**src/rtl/sic_issue_dispatch_if.sv**
```systemverilog
// Issue-stage bundle: decoded-instruction input, per-SIC packet output,
// ECR release and flush controls.
interface sic_issue_dispatch_if #(
  parameter int NUM_SIC  = 4,
  parameter int ID_WIDTH = 8,
  parameter int INFO_W   = 64,
  parameter int NUM_ECR  = 2
);
  localparam int EW = $clog2(NUM_ECR);

  logic                in_valid;
  logic                in_ready;
  logic [INFO_W-1:0]   in_info;
  logic                in_is_branch;
  logic                in_pred_taken;
  logic [NUM_SIC-1:0]  sic_req_instr;
  logic [NUM_SIC-1:0]  out_valid;
  logic [INFO_W-1:0]   out_info;
  logic [ID_WIDTH-1:0] out_issue_id;
  logic                out_pred_taken;
  logic [EW:0]         out_dep_ecr;
  logic [EW:0]         out_set_ecr;
  logic [NUM_ECR-1:0]  ecr_release;
  logic                flush;

  modport slave (
    input  in_valid, in_info, in_is_branch, in_pred_taken, sic_req_instr,
           ecr_release, flush,
    output in_ready, out_valid, out_info, out_issue_id, out_pred_taken,
           out_dep_ecr, out_set_ecr
  );

  modport master (
    output in_valid, in_info, in_is_branch, in_pred_taken, sic_req_instr,
           ecr_release, flush,
    input  in_ready, out_valid, out_info, out_issue_id, out_pred_taken,
           out_dep_ecr, out_set_ecr
  );
endinterface

```
**src/rtl/sic_issue_dispatch.sv**
```systemverilog
// In-order issue stage: buffers decoded instructions, stamps issue ids,
// allocates ECR slots to branches and dispatches round-robin to idle SICs.
module sic_issue_dispatch #(
  parameter int NUM_SIC    = 4,
  parameter int ID_WIDTH   = 8,
  parameter int INFO_W     = 64,
  parameter int FIFO_DEPTH = 4,
  parameter int NUM_ECR    = 2
) (
  input logic                 clk,
  input logic                 rst_n,
  sic_issue_dispatch_if.slave bus
);
  localparam int EW = $clog2(NUM_ECR);
  localparam int AW = $clog2(FIFO_DEPTH);
  localparam int SW = $clog2(NUM_SIC);

  logic [INFO_W-1:0]   fifo_info [FIFO_DEPTH];
  logic [FIFO_DEPTH-1:0] fifo_br;
  logic [FIFO_DEPTH-1:0] fifo_pt;
  logic [AW-1:0]       wr_ptr;
  logic [AW-1:0]       rd_ptr;
  logic [AW:0]         count;
  logic                full;
  logic                empty;
  logic                push;
  logic                pop;
  logic                alloc;

  logic [INFO_W-1:0]   head_info;
  logic                head_br;
  logic                head_pt;

  logic [NUM_SIC-1:0]  eligible;
  logic [SW-1:0]       rr_ptr;
  logic [SW-1:0]       winner;
  logic [SW-1:0]       cand;
  logic                found;

  logic [NUM_ECR-1:0]  ecr_busy;
  logic [EW-1:0]       free_slot;
  logic                any_free;
  logic                last_vld;
  logic [EW-1:0]       last_id;

  logic [ID_WIDTH-1:0] issue_cnt;
  logic [NUM_SIC-1:0]  out_valid_q;
  logic [INFO_W-1:0]   out_info_q;
  logic [ID_WIDTH-1:0] out_id_q;
  logic                out_pt_q;
  logic [EW:0]         out_dep_q;
  logic [EW:0]         out_set_q;

  assign full  = (count == (AW+1)'(FIFO_DEPTH));
  assign empty = (count == '0);

  assign head_info = fifo_info[rd_ptr];
  assign head_br   = fifo_br[rd_ptr];
  assign head_pt   = fifo_pt[rd_ptr];

  // A SIC whose request is still high the cycle after it was served must
  // not receive a second packet.
  assign eligible = bus.sic_req_instr & ~out_valid_q;

  assign push  = bus.in_valid & ~full & ~bus.flush;
  assign pop   = ~empty & ~bus.flush & (|eligible) & (~head_br | any_free);
  assign alloc = pop & head_br;

  always_comb begin
    winner = '0;
    found  = 1'b0;
    cand   = '0;
    for (int i = 0; i < NUM_SIC; i++) begin
      cand = SW'((int'(rr_ptr) + i) % NUM_SIC);
      if (!found && eligible[cand]) begin
        winner = cand;
        found  = 1'b1;
      end
    end
  end

  // Lowest-numbered free slot; busy bits are the registered (pre-release) view.
  always_comb begin
    free_slot = '0;
    any_free  = 1'b0;
    for (int k = NUM_ECR - 1; k >= 0; k--) begin
      if (!ecr_busy[k]) begin
        free_slot = EW'(k);
        any_free  = 1'b1;
      end
    end
  end

  always_ff @(posedge clk) begin
    if (push) begin
      fifo_info[wr_ptr] <= bus.in_info;
      fifo_br[wr_ptr]   <= bus.in_is_branch;
      fifo_pt[wr_ptr]   <= bus.in_pred_taken;
    end
  end

  always_ff @(posedge clk or negedge rst_n) begin
    if (!rst_n) begin
      wr_ptr <= '0;
      rd_ptr <= '0;
      count  <= '0;
    end else if (bus.flush) begin
      wr_ptr <= '0;
      rd_ptr <= '0;
      count  <= '0;
    end else begin
      if (push) wr_ptr <= wr_ptr + 1'b1;
      if (pop)  rd_ptr <= rd_ptr + 1'b1;
      case ({push, pop})
        2'b10:   count <= count + 1'b1;
        2'b01:   count <= count - 1'b1;
        default: count <= count;
      endcase
    end
  end

  always_ff @(posedge clk or negedge rst_n) begin
    if (!rst_n) begin
      out_valid_q <= '0;
      out_info_q  <= '0;
      out_id_q    <= '0;
      out_pt_q    <= 1'b0;
      out_dep_q   <= '0;
      out_set_q   <= '0;
      issue_cnt   <= '0;
      rr_ptr      <= '0;
    end else begin
      out_valid_q <= '0;
      if (pop) begin
        out_valid_q <= NUM_SIC'(1) << winner;
        out_info_q  <= head_info;
        out_id_q    <= issue_cnt;
        out_pt_q    <= head_pt;
        out_dep_q   <= {last_vld, last_id};
        out_set_q   <= head_br ? {1'b1, free_slot} : '0;
        issue_cnt   <= issue_cnt + 1'b1;
        rr_ptr      <= (winner == SW'(NUM_SIC - 1)) ? '0 : winner + 1'b1;
      end
    end
  end

  // A same-cycle allocation overrides a release that targets last_ecr.
  always_ff @(posedge clk or negedge rst_n) begin
    if (!rst_n) begin
      ecr_busy <= '0;
      last_vld <= 1'b0;
      last_id  <= '0;
    end else if (bus.flush) begin
      ecr_busy <= '0;
      last_vld <= 1'b0;
    end else begin
      ecr_busy <= (ecr_busy & ~bus.ecr_release)
                | (alloc ? (NUM_ECR'(1) << free_slot) : '0);
      if (alloc) begin
        last_vld <= 1'b1;
        last_id  <= free_slot;
      end else if (last_vld && bus.ecr_release[last_id]) begin
        last_vld <= 1'b0;
      end
    end
  end

  assign bus.in_ready       = ~full;
  assign bus.out_valid      = out_valid_q;
  assign bus.out_info       = out_info_q;
  assign bus.out_issue_id   = out_id_q;
  assign bus.out_pred_taken = out_pt_q;
  assign bus.out_dep_ecr    = out_dep_q;
  assign bus.out_set_ecr    = out_set_q;

endmodule

```
**src/flat_wrapper.sv**
```systemverilog
// flat-port wrapper written by rule: the top's interface ports become plain ports
module sic_issue_dispatch_flat 
#(
  parameter int NUM_SIC    = 4,
  parameter int ID_WIDTH   = 8,
  parameter int INFO_W     = 64,
  parameter int FIFO_DEPTH = 4,
  parameter int NUM_ECR    = 2
)
  (clk, rst_n, bus_in_valid, bus_in_info, bus_in_is_branch, bus_in_pred_taken, bus_sic_req_instr, bus_ecr_release, bus_flush, bus_in_ready, bus_out_valid, bus_out_info, bus_out_issue_id, bus_out_pred_taken, bus_out_dep_ecr, bus_out_set_ecr);
  sic_issue_dispatch_if #(.NUM_SIC(NUM_SIC), .ID_WIDTH(ID_WIDTH), .INFO_W(INFO_W), .NUM_ECR(NUM_ECR)) bus_i ();
  input logic clk;
  input logic rst_n;
  input wire logic [$bits(bus_i.in_valid)-1:0] bus_in_valid;
  input wire logic [$bits(bus_i.in_info)-1:0] bus_in_info;
  input wire logic [$bits(bus_i.in_is_branch)-1:0] bus_in_is_branch;
  input wire logic [$bits(bus_i.in_pred_taken)-1:0] bus_in_pred_taken;
  input wire logic [$bits(bus_i.sic_req_instr)-1:0] bus_sic_req_instr;
  input wire logic [$bits(bus_i.ecr_release)-1:0] bus_ecr_release;
  input wire logic [$bits(bus_i.flush)-1:0] bus_flush;
  output wire logic [$bits(bus_i.in_ready)-1:0] bus_in_ready;
  output wire logic [$bits(bus_i.out_valid)-1:0] bus_out_valid;
  output wire logic [$bits(bus_i.out_info)-1:0] bus_out_info;
  output wire logic [$bits(bus_i.out_issue_id)-1:0] bus_out_issue_id;
  output wire logic [$bits(bus_i.out_pred_taken)-1:0] bus_out_pred_taken;
  output wire logic [$bits(bus_i.out_dep_ecr)-1:0] bus_out_dep_ecr;
  output wire logic [$bits(bus_i.out_set_ecr)-1:0] bus_out_set_ecr;
  assign bus_i.in_valid = bus_in_valid;
  assign bus_i.in_info = bus_in_info;
  assign bus_i.in_is_branch = bus_in_is_branch;
  assign bus_i.in_pred_taken = bus_in_pred_taken;
  assign bus_i.sic_req_instr = bus_sic_req_instr;
  assign bus_i.ecr_release = bus_ecr_release;
  assign bus_i.flush = bus_flush;
  assign bus_in_ready = bus_i.in_ready;
  assign bus_out_valid = bus_i.out_valid;
  assign bus_out_info = bus_i.out_info;
  assign bus_out_issue_id = bus_i.out_issue_id;
  assign bus_out_pred_taken = bus_i.out_pred_taken;
  assign bus_out_dep_ecr = bus_i.out_dep_ecr;
  assign bus_out_set_ecr = bus_i.out_set_ecr;
  sic_issue_dispatch #(.NUM_SIC(NUM_SIC), .ID_WIDTH(ID_WIDTH), .INFO_W(INFO_W), .FIFO_DEPTH(FIFO_DEPTH), .NUM_ECR(NUM_ECR)) u_core (.clk(clk), .rst_n(rst_n), .bus(bus_i));
endmodule
```
**config.mk**
```make
export PLATFORM = asap7
export DESIGN_NAME = sic_issue_dispatch_flat
export DESIGN_NICKNAME = d
export VERILOG_FILES = /design/src/rtl/sic_issue_dispatch_if.sv /design/src/rtl/sic_issue_dispatch.sv /design/src/flat_wrapper.sv
export SDC_FILE = /design/constraint.sdc
export NUM_CORES = 1
export LEC_CHECK = 0
export ABC_AREA = 1
export BUFFER_PORTS_ARGS = -buffer_cell BUFx2_ASAP7_75t_R
export CORE_MARGIN = 3
export CORE_UTILIZATION = 33
export CORNER = WC
export DETAILED_ROUTE_END_ITERATION = 12
export PLACE_DENSITY_LB_ADDON = 0.3
export SLEW_MARGIN = 40
export SYNTH_ARGS = -nofsm -noshare
export SYNTH_HDL_FRONTEND = slang
export SYNTH_SLANG_ARGS = --single-unit
```
**constraint.sdc**
```tcl
# times in ps, capacitances in fF
create_clock -name clk -period 490 [get_ports clk]
set_input_delay 49 -clock clk [delete_from_list [all_inputs] [get_ports clk]]
set_output_delay 49 -clock clk [all_outputs]
set_load 1 [all_outputs]
```
==> flow_metrics.tcl, run 1 <==
set metrics [dict create \
    synth.yosys.seq_area_share_pct 47.74 \
    worst-path-max-fanout 18 \
    grt_max_degree 67 \
    wl_m3_um 2418 \
    endpoint_required_time_on_the_critical_path_ps 587 \
    dieWidth_um 33.09 \
    crit_path_frequent_cell "NOR2x1_ASAP7_75t_R" \
    insertion_delay_ps 137 \
    first_global_vias 14940 \
    yosysWarnings 1 \
    fraction_of_final_layout_cells_sized_beyond_drive_strength_1_pct 25.51 \
    ys_async_sr_fraction_pct 27.87 \
    area_growth_pct 19.10 \
    antenna_cells 0 \
    worst_path_max_delay_cell "DFFASRHQNx1_ASAP7_75t_R" \
    endpoint_kind "register" \
    final.fill_count 3502 \
    finalPower_mw 3.410 \
    data_arrival_time_at_the_worst_slack_endpoint_ps 577 \
    total_detailed_routing_wirelength_um 5207 \
    hold_path.class "primary input to register" \
    path_buf_inv 4 \
    final.setup.tns_ps 0 \
    cellLeakagePower_nw 3091 \
    dr_total_vias 16120 \
    outcome "completed" \
    report.final.slew_viol_count 0 \
    antenna_violating_nets_post_route 0 \
    clk_pin_slew_ps 24 \
    drcViolationCount 0 \
    timing_hold_violations_final 0 \
    gr-usage-all-layers_pct 5.542 \
    worstPathCellList "BUFx6f, INVx11, NOR2x1, NOR2x1, NOR3x1, NOR2x2, BUFx6f, BUFx5, NOR2x1, AO21x1" \
    transition_time_at_the_pin_with_the_least_slew_margin_ps 183.1 \
    num_cts_buffers 23 \
    row_count 99 \
    post-synth-top-area-fraction_pct 31.78 \
    setup_violations 0 \
    tritoncts_clock_tree "built" \
    detail_route.wl_per_cell_um 2.114 \
    start_util_pct 33.50 \
    power.density_nw_per_um2 11820 \
    synth_top_cell_by_area "DFFHQNx1_ASAP7_75t_R" \
    max_cap_viol_count 0 \
    design.die.area_um2 1095 \
    ys_top_cells_by_count "NOR2x1_ASAP7_75t_R, AO21x1_ASAP7_75t_R, DFFHQNx1_ASAP7_75t_R, NAND2x1_ASAP7_75t_R, INVx1_ASAP7_75t_R" \
    worst-setup-path-type "register to register" \
    net_count_final 2274 \
    clock.fmax_ghz 2.084 \
    global_route.overflow_total 0 \
    fin_skew_ps 15.74 \
    postSynthRegisterBits 366 \
    relSlewSlack_pct 42.77 \
    final.min_clock_period_ps 479.9 \
    synth.cell_area_um2 242.3 \
    drt-initial-drc-count 246 \
    htree_levels 1 \
    fp.coreArea_um2 723.2 \
    postSynthCellCount 1754 \
    die_h_um 33.09 \
    synth_top_cells_by_area "DFFHQNx1_ASAP7_75t_R, DFFASRHQNx1_ASAP7_75t_R, NOR2x1_ASAP7_75t_R, AO21x1_ASAP7_75t_R, NAND2x1_ASAP7_75t_R" \
    drt_first_pass_iters 3 \
    fin_crit_sh_pct 97.94 \
    wl_m4_um 349 \
    clockBufferDepth 3 \
    port_buffers 157 \
    timing.critical_path.slowest_cell_delay_ps 96 \
    irDropWorstVdd_v 0.004035 \
    synthesis.area_per_instance_um2 0.1381 \
    dp_hpwl_um 3725 \
    ioPinCount 158 \
    cts.sinks 366 \
    wire_length_of_the_first_global_routing_pass_um 8120 \
    cp-start-kind "register" \
    yosys.cell_count.top_type "NOR2x1_ASAP7_75t_R" \
    rsz_0062_raised_after_global_routing "yes" \
    m2Wirelength_um 2232 \
    path_delay_family "buffers and inverters" \
    place.gp.congestion 0.5283 \
    clock-root-buffer "BUFx8_ASAP7_75t_R" \
    postSynth.topFlopCell "DFFHQNx1_ASAP7_75t_R" \
    yosysUniqueCellTypes 35 \
    detail_route.vias_per_cell 6.544 \
]
[registers in the layout, indices dropped and copies added, names as in the netlist]
register	flops
u_core.last_id	1
u_core.rr_ptr	2
u_core.issue_cnt	8
u_core.bus.out_info	64
u_core.last_vld	1
u_core.wr_ptr	2
u_core.bus.out_issue_id	8
u_core.ecr_busy	2
u_core.bus.out_dep_ecr	2
u_core.rd_ptr	2
u_core.fifo_info	256
u_core.count	3
u_core.bus.out_pred_taken	1
u_core.fifo_pt	4
u_core.fifo_br	4
u_core.bus.out_valid	4
u_core.bus.out_set_ecr	2
[repair_timing]
action                                  CTS  global route
endpoints found under the hold margin   337             8
setup buffers                             0             7
gates resized for setup                   0             8
hold buffers                            190             3
endpoints found under the setup margin    0           143
[metrics by stage]
| stage | setup slack [ps] | cell area, µm² | utilization, % | cells | hold slack [ps] |
|---|---|---|---|---|---|
| 6_report | 10.10 | 288.5 | 39.90 | 2463 | 6.474 |
| 4_1_cts | 0.8741 | 286.7 | 39.65 | 2451 | 0.1895 |
| 5_1_grt | -4.768 | 288.5 | 39.90 | 2463 | 0.03167 |
| 3_3_place_gp | 12.29 | 261.1 | 36.11 | 2215 | 93.41 |
| 3_5_place_dp | 9.469 | 262.4 | 36.29 | 2219 | 57.05 |
| 2_1_floorplan | 49.50 | 246.7 | - | 1855 | 20.75 |
[routing by layer]
metal	vias to the layer above	share of wire, %	global-route usage [%]
M2	8849	43	13.07
M6	0	0	0
M1	6511	-	-
M3	615	46	10.94
M4	142	6.7	1.469
M7	-	0	0
M5	2	4.0	1.432
[layout make-up]
class / count / area, µm² / share of cell area (%)
clock buffer: 34 / 9.564 / 3.315
clock inverter: 8 / 0.8456 / 0.2931
inverter: 110 / 5.118 / 1.774
multi-input combinational: 1150 / 108.2 / 37.49
sequential: 366 / 115.6 / 40.08
tap: 248 / 7.232 / 2.506
tie: 102 / 4.461 / 1.546
timing repair buffer: 445 / 37.50 / 13.00
[final timing paths]
| path | cells after the start | endpoint | slack (ps) | start |
|---|---|---|---|---|
| max | 10 | u_core.bus.out_info[43] | 10 | u_core.rd_ptr[0] |
| min | 4 | u_core.fifo_info[0][13] | 6 | bus_in_info[13] |
| max reg2reg | 10 | u_core.bus.out_info[43] | 10 | u_core.rd_ptr[0] |
| min reg2reg | 1 | u_core.bus.out_issue_id[0] | 90 | u_core.bus.out_issue_id[0] |
| max in group asynchronous | 7 | u_core.bus.out_info[44] | 276 | rst_n |
| min in group asynchronous | 5 | u_core.bus.out_issue_id[7] | 19 | rst_n |
[cell usage in the layout, fill, tap and decap left out, types with 20 or more instances in the layout]
| master | Yosys | routed |
|---|---|---|
| BUFx3_ASAP7_75t_R | 44 | 20 |
| AOI21x1_ASAP7_75t_R | 87 | 87 |
| INVx1_ASAP7_75t_R | 105 | 106 |
| NOR2x1_ASAP7_75t_R | 368 | 368 |
| BUFx2_ASAP7_75t_R | 46 | 369 |
| TIEHIx1_ASAP7_75t_R | 1 | 102 |
| AO21x1_ASAP7_75t_R | 302 | 302 |
| NAND2x1_ASAP7_75t_R | 214 | 214 |
| BUFx6f_ASAP7_75t_R | 6 | 26 |
| AO21x2_ASAP7_75t_R | 47 | 47 |
| DFFHQNx1_ASAP7_75t_R | 264 | 264 |
| BUFx16f_ASAP7_75t_R | 0 | 26 |
| DFFASRHQNx1_ASAP7_75t_R | 102 | 102 |
| AO32x1_ASAP7_75t_R | 66 | 66 |
[worst register-to-register path: cells and delay by family (launching register included)]
family                 cells  stage delay, ps
buffers and inverters      4             172
AND/OR/NAND/NOR            5             148
flip-flops                 1              96
AO/OA/AOI/OAI              1              26
[cell families (layout without fill, tap and decap cells)]
| logic type | after synthesis | count (layout) | synth area share [%] |
|---|---|---|---|
| AND/OR/NAND/NOR | 610 | 610 | 22.29 |
| XOR/XNOR | 11 | 11 | 0.7282 |
| AO/OA/AOI/OAI | 529 | 529 | 21.64 |
| other | 1 | 102 | 0.01805 |
| flip-flops | 366 | 366 | 47.74 |
| buffers and inverters | 237 | 597 | 7.595 |
[power breakdown]
group	switching (mW)	internal (mW)
clock network	0.254	0.333
logic	0.588	0.695
registers	0.270	1.27
total	1.11	2.29
Power figures use the tool's default switching activity.
==> run 2, diff against run 1 <==
--- a/config.mk
+++ b/config.mk
@@ -8,7 +8,7 @@
 export ABC_AREA = 1
 export BUFFER_PORTS_ARGS = -buffer_cell BUFx2_ASAP7_75t_R
 export CORE_MARGIN = 3
-export CORE_UTILIZATION = 33
+export CORE_UTILIZATION = 45
 export CORNER = WC
 export DETAILED_ROUTE_END_ITERATION = 12
 export PLACE_DENSITY_LB_ADDON = 0.3
==> run 2 against run 1 <==
  * Final area shrank 2.4%
  * Utilization grew 13 points
  * Flip-flop and latch count is the same
  * Global-route usage grew 1.1 points
  * Cell count shrank 5.4%
  * Critical path depth shrank 1
  * Die area shrank 22%
  * Sequential power is essentially flat
  * Maximum frequency grew 0.76%
  * Clock-buffer cell count is the same
  * Combinational power is essentially flat
  * Critical path type unchanged
  * Critical endpoint is now u_core.bus.out_info[51]
  * Largest power group unchanged
==> flow_metrics.tcl, run 2 (synthesis results as in run 1) <==
set metrics [dict create \
    outcome "completed" \
    clock.fmax_ghz 2.100 \
    fp.coreArea_um2 531.7 \
    grt_max_degree 67 \
    timing.reg2reg.setup_slack_ps 14 \
    endpoint_kind "register" \
    data_arrival_time_at_the_worst_slack_endpoint_ps 569 \
    clk_pin_slew_ps 23 \
    final.fill_count 2715 \
    min_delay_path_depth 4 \
    comb_power_share_pct 38.8 \
    worst-setup-path-type "register to register" \
    worst-path-max-fanout 19 \
    global_route.overflow_total 0 \
    cp-start-kind "register" \
    largest-register "u_core.fifo_info" \
    dr_total_vias 15750 \
    antenna_violating_nets_post_route 0 \
    postPlaceCellArea_um2 261.2 \
    stdcell_area_um2 281.5 \
    setup_violations 0 \
    fin_crit_sh_pct 97.20 \
    port_buffers 157 \
    place.gp.congestion 0.5509 \
    report.final.slew_viol_count 0 \
    final.min_clock_period_ps 476.3 \
    start_util_pct 45.57 \
    clock-root-buffer "BUFx8_ASAP7_75t_R" \
    power.density_nw_per_um2 11810 \
    hold_path.class "primary input to register" \
    drt_first_pass_iters 4 \
    timing_hold_violations_final 0 \
    tritoncts_clock_tree "built" \
    rsz_0062_raised_after_global_routing "yes" \
    worst_reg2reg_path_length_in_cells 9 \
    transition_time_at_the_pin_with_the_least_slew_margin_ps 123.7 \
    wire_length_of_the_first_global_routing_pass_um 7645 \
    antenna_cells 0 \
    p_seq_share_pct 46.2 \
    total_detailed_routing_wirelength_um 4860 \
    cellLeakagePower_nw 3022 \
    timing.hold.worst_endpoint "u_core.fifo_info[3][22]" \
    dp_hpwl_um 3463 \
    most-common-layout-cells "NOR2x1_ASAP7_75t_R, BUFx2_ASAP7_75t_R, AO21x1_ASAP7_75t_R, DFFHQNx1_ASAP7_75t_R, NAND2x1_ASAP7_75t_R" \
    share_clk_of_total_power_pct 15.0 \
    insertion_delay_ps 132 \
    p_int_mw 2.233 \
    clockBufferDepth 3 \
    htree_levels 1 \
    endpoint_required_time_on_the_critical_path_ps 582 \
    net_count_final 2221 \
    num_cts_buffers 21 \
    power_switching_share_pct 32.75 \
    first_global_vias 14510 \
    irDropWorstVdd_v 0.003456 \
    fraction_of_final_layout_cells_sized_beyond_drive_strength_1_pct 23.66 \
    die_h_um 29.20 \
    largest_register_ff_count 256 \
    max_cap_viol_count 0 \
    fin_skew_ps 13.78 \
    r2r-end "u_core.bus.out_info[51]" \
    design.die.area_um2 852.8 \
    drcViolationCount 0 \
    ioPinCount 158 \
    gr-usage-all-layers_pct 6.644 \
    drt-initial-drc-count 315 \
    switch_pwr_mw 1.089 \
    detail_route.vias_per_cell 6.760 \
    detail_route.wl_per_cell_um 2.086 \
    min-delay-start "bus_in_info[22]" \
    relSlewSlack_pct 61.33 \
    row_count 85 \
    placement.setup.worst_slack_ps 24.52 \
    area_growth_pct 16.21 \
    dieWidth_um 29.20 \
    final_critical_path_setup_slack_ps 13.72 \
    cts.sinks 366 \
    layout.cells.most_common "NOR2x1_ASAP7_75t_R" \
    worstReg2RegStart "u_core.rd_ptr[0]" \
]
==> run 2: cell count changes in the layout (fill, tap and decap cells not counted), sizes merged <==
| cell | before | now |
|---|---|---|
| INV | 118 | 114 |
| BUF | 479 | 428 |
==> run 2: critical path, stage by stage (launching register included) <==
cell and delay (ps):
DFFASRHQNx1_ASAP7_75t_R 93, BUFx5_ASAP7_75t_R 59, OAI21x1_ASAP7_75t_R 32, NOR2x1_ASAP7_75t_R 28, NOR3x1_ASAP7_75t_R 41, NOR2x2_ASAP7_75t_R 29
BUFx6f_ASAP7_75t_R 45, BUFx6f_ASAP7_75t_R 51, NOR2x1_ASAP7_75t_R 21, AO21x1_ASAP7_75t_R 26
==> run 2: worst max path at each step <==
stage                           startpoint                      end  slack [ps]  cells past startpoint
after detailed placement   u_core.count[1]  u_core.fifo_info[2][59]          25                      8
final                     u_core.rd_ptr[0]  u_core.bus.out_info[51]          14                      9
after global routing      u_core.rd_ptr[0]  u_core.bus.out_info[51]        -0.3                      9
after floorplan            u_core.count[0]      u_core.issue_cnt[3]          50                      8
after global placement     u_core.count[1]  u_core.fifo_info[2][59]          29                      8
after CTS                  u_core.count[1]   u_core.fifo_info[2][1]          16                      8
==> run 2: area by class of cell <==
cell class | count | area [µm²] | share of cell area [%]
sequential | 366 | 115.6 | 41.08
multi-input combinational | 1150 | 108.2 | 38.42
timing repair buffer | 394 | 34.95 | 12.41
clock buffer | 34 | 7.888 | 2.802
inverter | 110 | 5.074 | 1.802
tap | 170 | 4.957 | 1.761
tie | 102 | 4.461 | 1.585
clock inverter | 4 | 0.3937 | 0.1398
==> run 2: timing repair <==
action / CTS / global route
gates resized for setup: 0 / 2
hold buffers: 144 / 3
endpoints found under the hold margin: 303 / 4
setup buffers: 0 / 1
endpoints found under the setup margin: 0 / 44
==> run 2: power by group through the flow <==
stage / Clock (mW) / Sequential (mW) / Combinational (mW)
floorplan: 0 / 1.53 / 1.05
global placement: 0 / 1.55 / 1.24
detailed placement: 0 / 1.56 / 1.27
CTS: 0.506 / 1.54 / 1.29
global route: 0.527 / 1.56 / 1.37
finish: 0.498 / 1.54 / 1.29
==> run 2: metrics by stage <==
step,instances,setup TNS [ps],hold slack [ps],utilization [%],power (mW)
after floorplan,1855,0,20.75,-,2.579
after global placement,2128,0,89.28,48.47,2.790
after detailed placement,2140,0,88.25,49.13,2.827
after CTS,2322,0,0.2013,52.67,3.337
after global routing,2330,-0.3273,0.3296,52.95,3.454
final,2330,0,8.619,52.95,3.325
==> run 2: layer usage <==
metal	up-vias	global-route usage (%)	wire length [µm]
M1	6403	-	-
M2	8595	16.01	2053
M3	623	12.95	2230
M4	129	1.626	400
M5	0	1.680	175
M6	0	0	0
M7	-	0	0
==> run 3, diff against run 2 <==
--- a/config.mk
+++ b/config.mk
@@ -5,14 +5,13 @@
 export SDC_FILE = /design/constraint.sdc
 export NUM_CORES = 1
 export LEC_CHECK = 0
-export ABC_AREA = 1
 export BUFFER_PORTS_ARGS = -buffer_cell BUFx2_ASAP7_75t_R
 export CORE_MARGIN = 3
 export CORE_UTILIZATION = 45
 export CORNER = WC
 export DETAILED_ROUTE_END_ITERATION = 12
 export PLACE_DENSITY_LB_ADDON = 0.3
-export SLEW_MARGIN = 40
 export SYNTH_ARGS = -nofsm -noshare
 export SYNTH_HDL_FRONTEND = slang
 export SYNTH_SLANG_ARGS = --single-unit
+export TNS_END_PERCENT = 1
==> run 3 against run 2 <==
  * Via count is 0.14% lower
  * Global-route usage is 0.26 points higher
  * Clock-buffer cell count is 1 lower
  * Power is 14% lower
  * Register-to-register slack worse by 9.5 ps
  * Cell count is 0.90% lower
  * Combinational power is 20% lower
  * Worst hold slack better by 2.5 ps
  * First-iteration DRC count is 25% higher
  * Clock power hardly changed
  * Critical endpoint is now u_core.issue_cnt[7]
  * Largest cell class unchanged
  * Largest power group unchanged
==> flow_metrics.tcl, run 3 <==
set metrics [dict create \
    transition_time_at_the_pin_with_the_least_slew_margin_ps 277.1 \
    first_global_vias 14190 \
    crit_start "u_core.rd_ptr[1]" \
    data_arrival_time_at_the_worst_slack_endpoint_ps 587 \
    insertion_delay_ps 128 \
    number_of_non_filler_instances_in_the_completed_layout 2309 \
    antenna_violating_nets_post_route 0 \
    worst-setup-path-type "register to register" \
    place.gp.congestion 0.5469 \
    fin_crit_sh_pct 99.15 \
    endpoint_required_time_on_the_critical_path_ps 591 \
    port_buffers 157 \
    yosys.cell_count.top_type "AO21x1_ASAP7_75t_R" \
    post-synth-top-area-fraction_pct 33.15 \
    irDropWorstVdd_v 0.004995 \
    min-delay-start "bus_in_info[49]" \
    net_count_final 2206 \
    yosysUniqueCellTypes 28 \
    placement.setup.worst_slack_ps -0.1009 \
    global_route_layer_with_the_greatest_usage "M2" \
    synth.yosys.seq_area_share_pct 49.79 \
    dp_hpwl_um 3279 \
    grt.m3_usage_pct 13.54 \
    comb_power_share_pct 35.9 \
    ys_async_sr_fraction_pct 27.87 \
    p_seq_share_pct 46.7 \
    finalPower_mw 2.859 \
    dr_total_vias 15730 \
    share_clk_of_total_power_pct 17.3 \
    worst-path-max-fanout 5 \
    detail_route.vias_per_cell 6.812 \
    grt.m2_usage_pct 16.19 \
    worst_path_max_delay_cell "DFFASRHQNx1_ASAP7_75t_R" \
    setup_violations 0 \
    endpoint_kind "register" \
    clockBufferDepth 3 \
    cp-start-kind "register" \
    place_inst 2126 \
    worstReg2RegStart "u_core.rd_ptr[1]" \
    synth_top_cell_by_area "DFFHQNx1_ASAP7_75t_R" \
    design.die.area_um2 824.7 \
    area_growth_pct 16.83 \
    synth.cell_area_um2 232.3 \
    hold_path.class "primary input to register" \
    switch_pwr_mw 0.8424 \
    most-common-layout-cells "BUFx2_ASAP7_75t_R, AO21x1_ASAP7_75t_R, NOR2x1_ASAP7_75t_R, DFFHQNx1_ASAP7_75t_R, INVx1_ASAP7_75t_R" \
    grt_max_degree 103 \
    cts.sinks 366 \
    timing.critical_path.slowest_cell_delay_ps 114 \
    detail_route.wl_per_cell_um 2.110 \
    num_cts_buffers 21 \
    clock-root-buffer "BUFx8_ASAP7_75t_R" \
    drcViolationCount 0 \
    drt-initial-drc-count 394 \
    power_switching_share_pct 29.46 \
    rsz_0062_raised_after_global_routing "yes" \
    antenna_cells 0 \
    largest-register "u_core.fifo_info" \
    fin_hold_ws_ps 11.14 \
    start_util_pct 45.70 \
    post-route-util_pct 53.39 \
    relSlewSlack_pct 13.42 \
    path_delay_family "simple AND/OR/NAND/NOR gates" \
    timing.reg2reg.setup_slack_ps 4 \
    ioPinCount 158 \
    fp.coreArea_um2 508.3 \
    clock.fmax_ghz 2.058 \
    path_buf_inv 1 \
    global_route.overflow_total 0 \
    gr-usage-all-layers_pct 6.900 \
    wire_length_of_the_first_global_routing_pass_um 7552 \
    layout.cells.most_common "BUFx2_ASAP7_75t_R" \
    postPlaceCellArea_um2 252.0 \
    max_cap_viol_count 0 \
    largest_register_ff_count 256 \
    outcome "completed" \
    cellLeakagePower_nw 2978 \
    synthesis.area_per_instance_um2 0.1327 \
    clk_pin_slew_ps 24 \
    tritoncts_clock_tree "built" \
    htree_levels 1 \
    power.density_nw_per_um2 10540 \
    drt_first_pass_iters 4 \
    grtUsagem4_pct 2.306 \
    postSynth.topFlopCell "DFFHQNx1_ASAP7_75t_R" \
    yosysWarnings 1 \
    postSynthCellCount 1750 \
    fraction_of_final_layout_cells_sized_beyond_drive_strength_1_pct 30.66 \
    p_int_mw 2.014 \
    total_detailed_routing_wirelength_um 4871 \
    final_critical_path_setup_slack_ps 4.176 \
    final.fill_count 2600 \
    dieWidth_um 28.72 \
    timing_hold_violations_final 0 \
    fin_skew_ps 11.87 \
    row_count 83 \
    die_h_um 28.72 \
    stdcell_area_um2 271.3 \
    synth_top_cells_by_area "DFFHQNx1_ASAP7_75t_R, DFFASRHQNx1_ASAP7_75t_R, AO21x1_ASAP7_75t_R, NOR2x1_ASAP7_75t_R, OA211x2_ASAP7_75t_R" \
    report.final.slew_viol_count 0 \
    worstPathCellList "BUFx3, OA21x2, AO221x2, OR5x1, OR4x1, XOR2x2" \
    final.min_clock_period_ps 485.8 \
    ys_top_cells_by_count "AO21x1_ASAP7_75t_R, NOR2x1_ASAP7_75t_R, DFFHQNx1_ASAP7_75t_R, INVx1_ASAP7_75t_R, NAND2x1_ASAP7_75t_R" \
    final.setup.tns_ps 0 \
    postSynthRegisterBits 366 \
]
-- run 3: changes by cell type in the layout (fill, tap and decap cells not counted), sizes merged, moves of 4 or more --
cell	previous run	this run
BUF	428	411
AO32	66	2
AND2	6	12
OA21	4	81
AND4	1	8
INV	114	230
XOR2	9	5
NOR2	369	268
AO21	349	272
AOI21	87	3
NAND2	217	152
OR3	3	71
OA211	0	134
OAI21	16	2
-- run 3: worst reg2reg max path, stage delays in order (launching register included) --
cell and delay (ps):
DFFASRHQNx1_ASAP7_75t_R 114, BUFx3_ASAP7_75t_R 45, OA21x2_ASAP7_75t_R 39, AO221x2_ASAP7_75t_R 59, OR5x1_ASAP7_75t_R 85, OR4x1_ASAP7_75t_R 66, XOR2x2_ASAP7_75t_R 52
-- run 3: layer usage --
metal  share of wire, %  routed length (µm)
M2                   40                1944
M3                   46                2241
M4                   11                 528
M5                  3.2                 157
M6                    0                   0
M7                    0                   0
-- run 3: cells by family (layout without fill, tap and decap cells) --
logic type / count (synthesis) / count (layout) / synth area share [%]
XOR/XNOR: 10 / 10 / 0.6905
AO/OA/AOI/OAI: 500 / 500 / 21.29
AND/OR/NAND/NOR: 524 / 524 / 19.83
flip-flops: 366 / 366 / 49.79
buffers and inverters: 349 / 641 / 8.380
other: 1 / 102 / 0.01883
-- run 3: path summary, 6_finish.rpt --
path,endpoint,cells after the start
max reg2reg,u_core.issue_cnt[7],6
min in group asynchronous,u_core.bus.out_info[10],5
min reg2reg,u_core.rr_ptr[0],1
max in group asynchronous,u_core.bus.out_info[42],5
min,u_core.fifo_info[1][49],4
max,u_core.issue_cnt[7],6
-- run 3: cell type report --
class / count / area, µm² / share of cell area, %
timing repair buffer: 378 / 31.08 / 11.46
tie: 102 / 4.461 / 1.644
clock buffer: 33 / 7.990 / 2.944
sequential: 366 / 115.6 / 42.62
tap: 166 / 4.841 / 1.784
clock inverter: 3 / 0.1895 / 0.06985
inverter: 227 / 9.958 / 3.670
multi-input combinational: 1034 / 97.18 / 35.81
-- run 3: timing repair --
item / in CTS / in global routing
hold endpoints to repair: 327 / 0
hold buffers: 144 / 0
endpoints found under the setup margin: 16 / 57
cloned: 0 / 0
setup buffers: 0 / 3
pin swaps: 1 / 1
-- run 3: power groups by stage --
stage,sequential [mW],combinational [mW],clock (mW)
floorplan,1.34,0.810,0
global placement,1.35,1.01,0
detailed placement,1.36,1.01,0
CTS,1.34,1.04,0.502
global route,1.35,1.10,0.522
finish,1.34,1.03,0.496
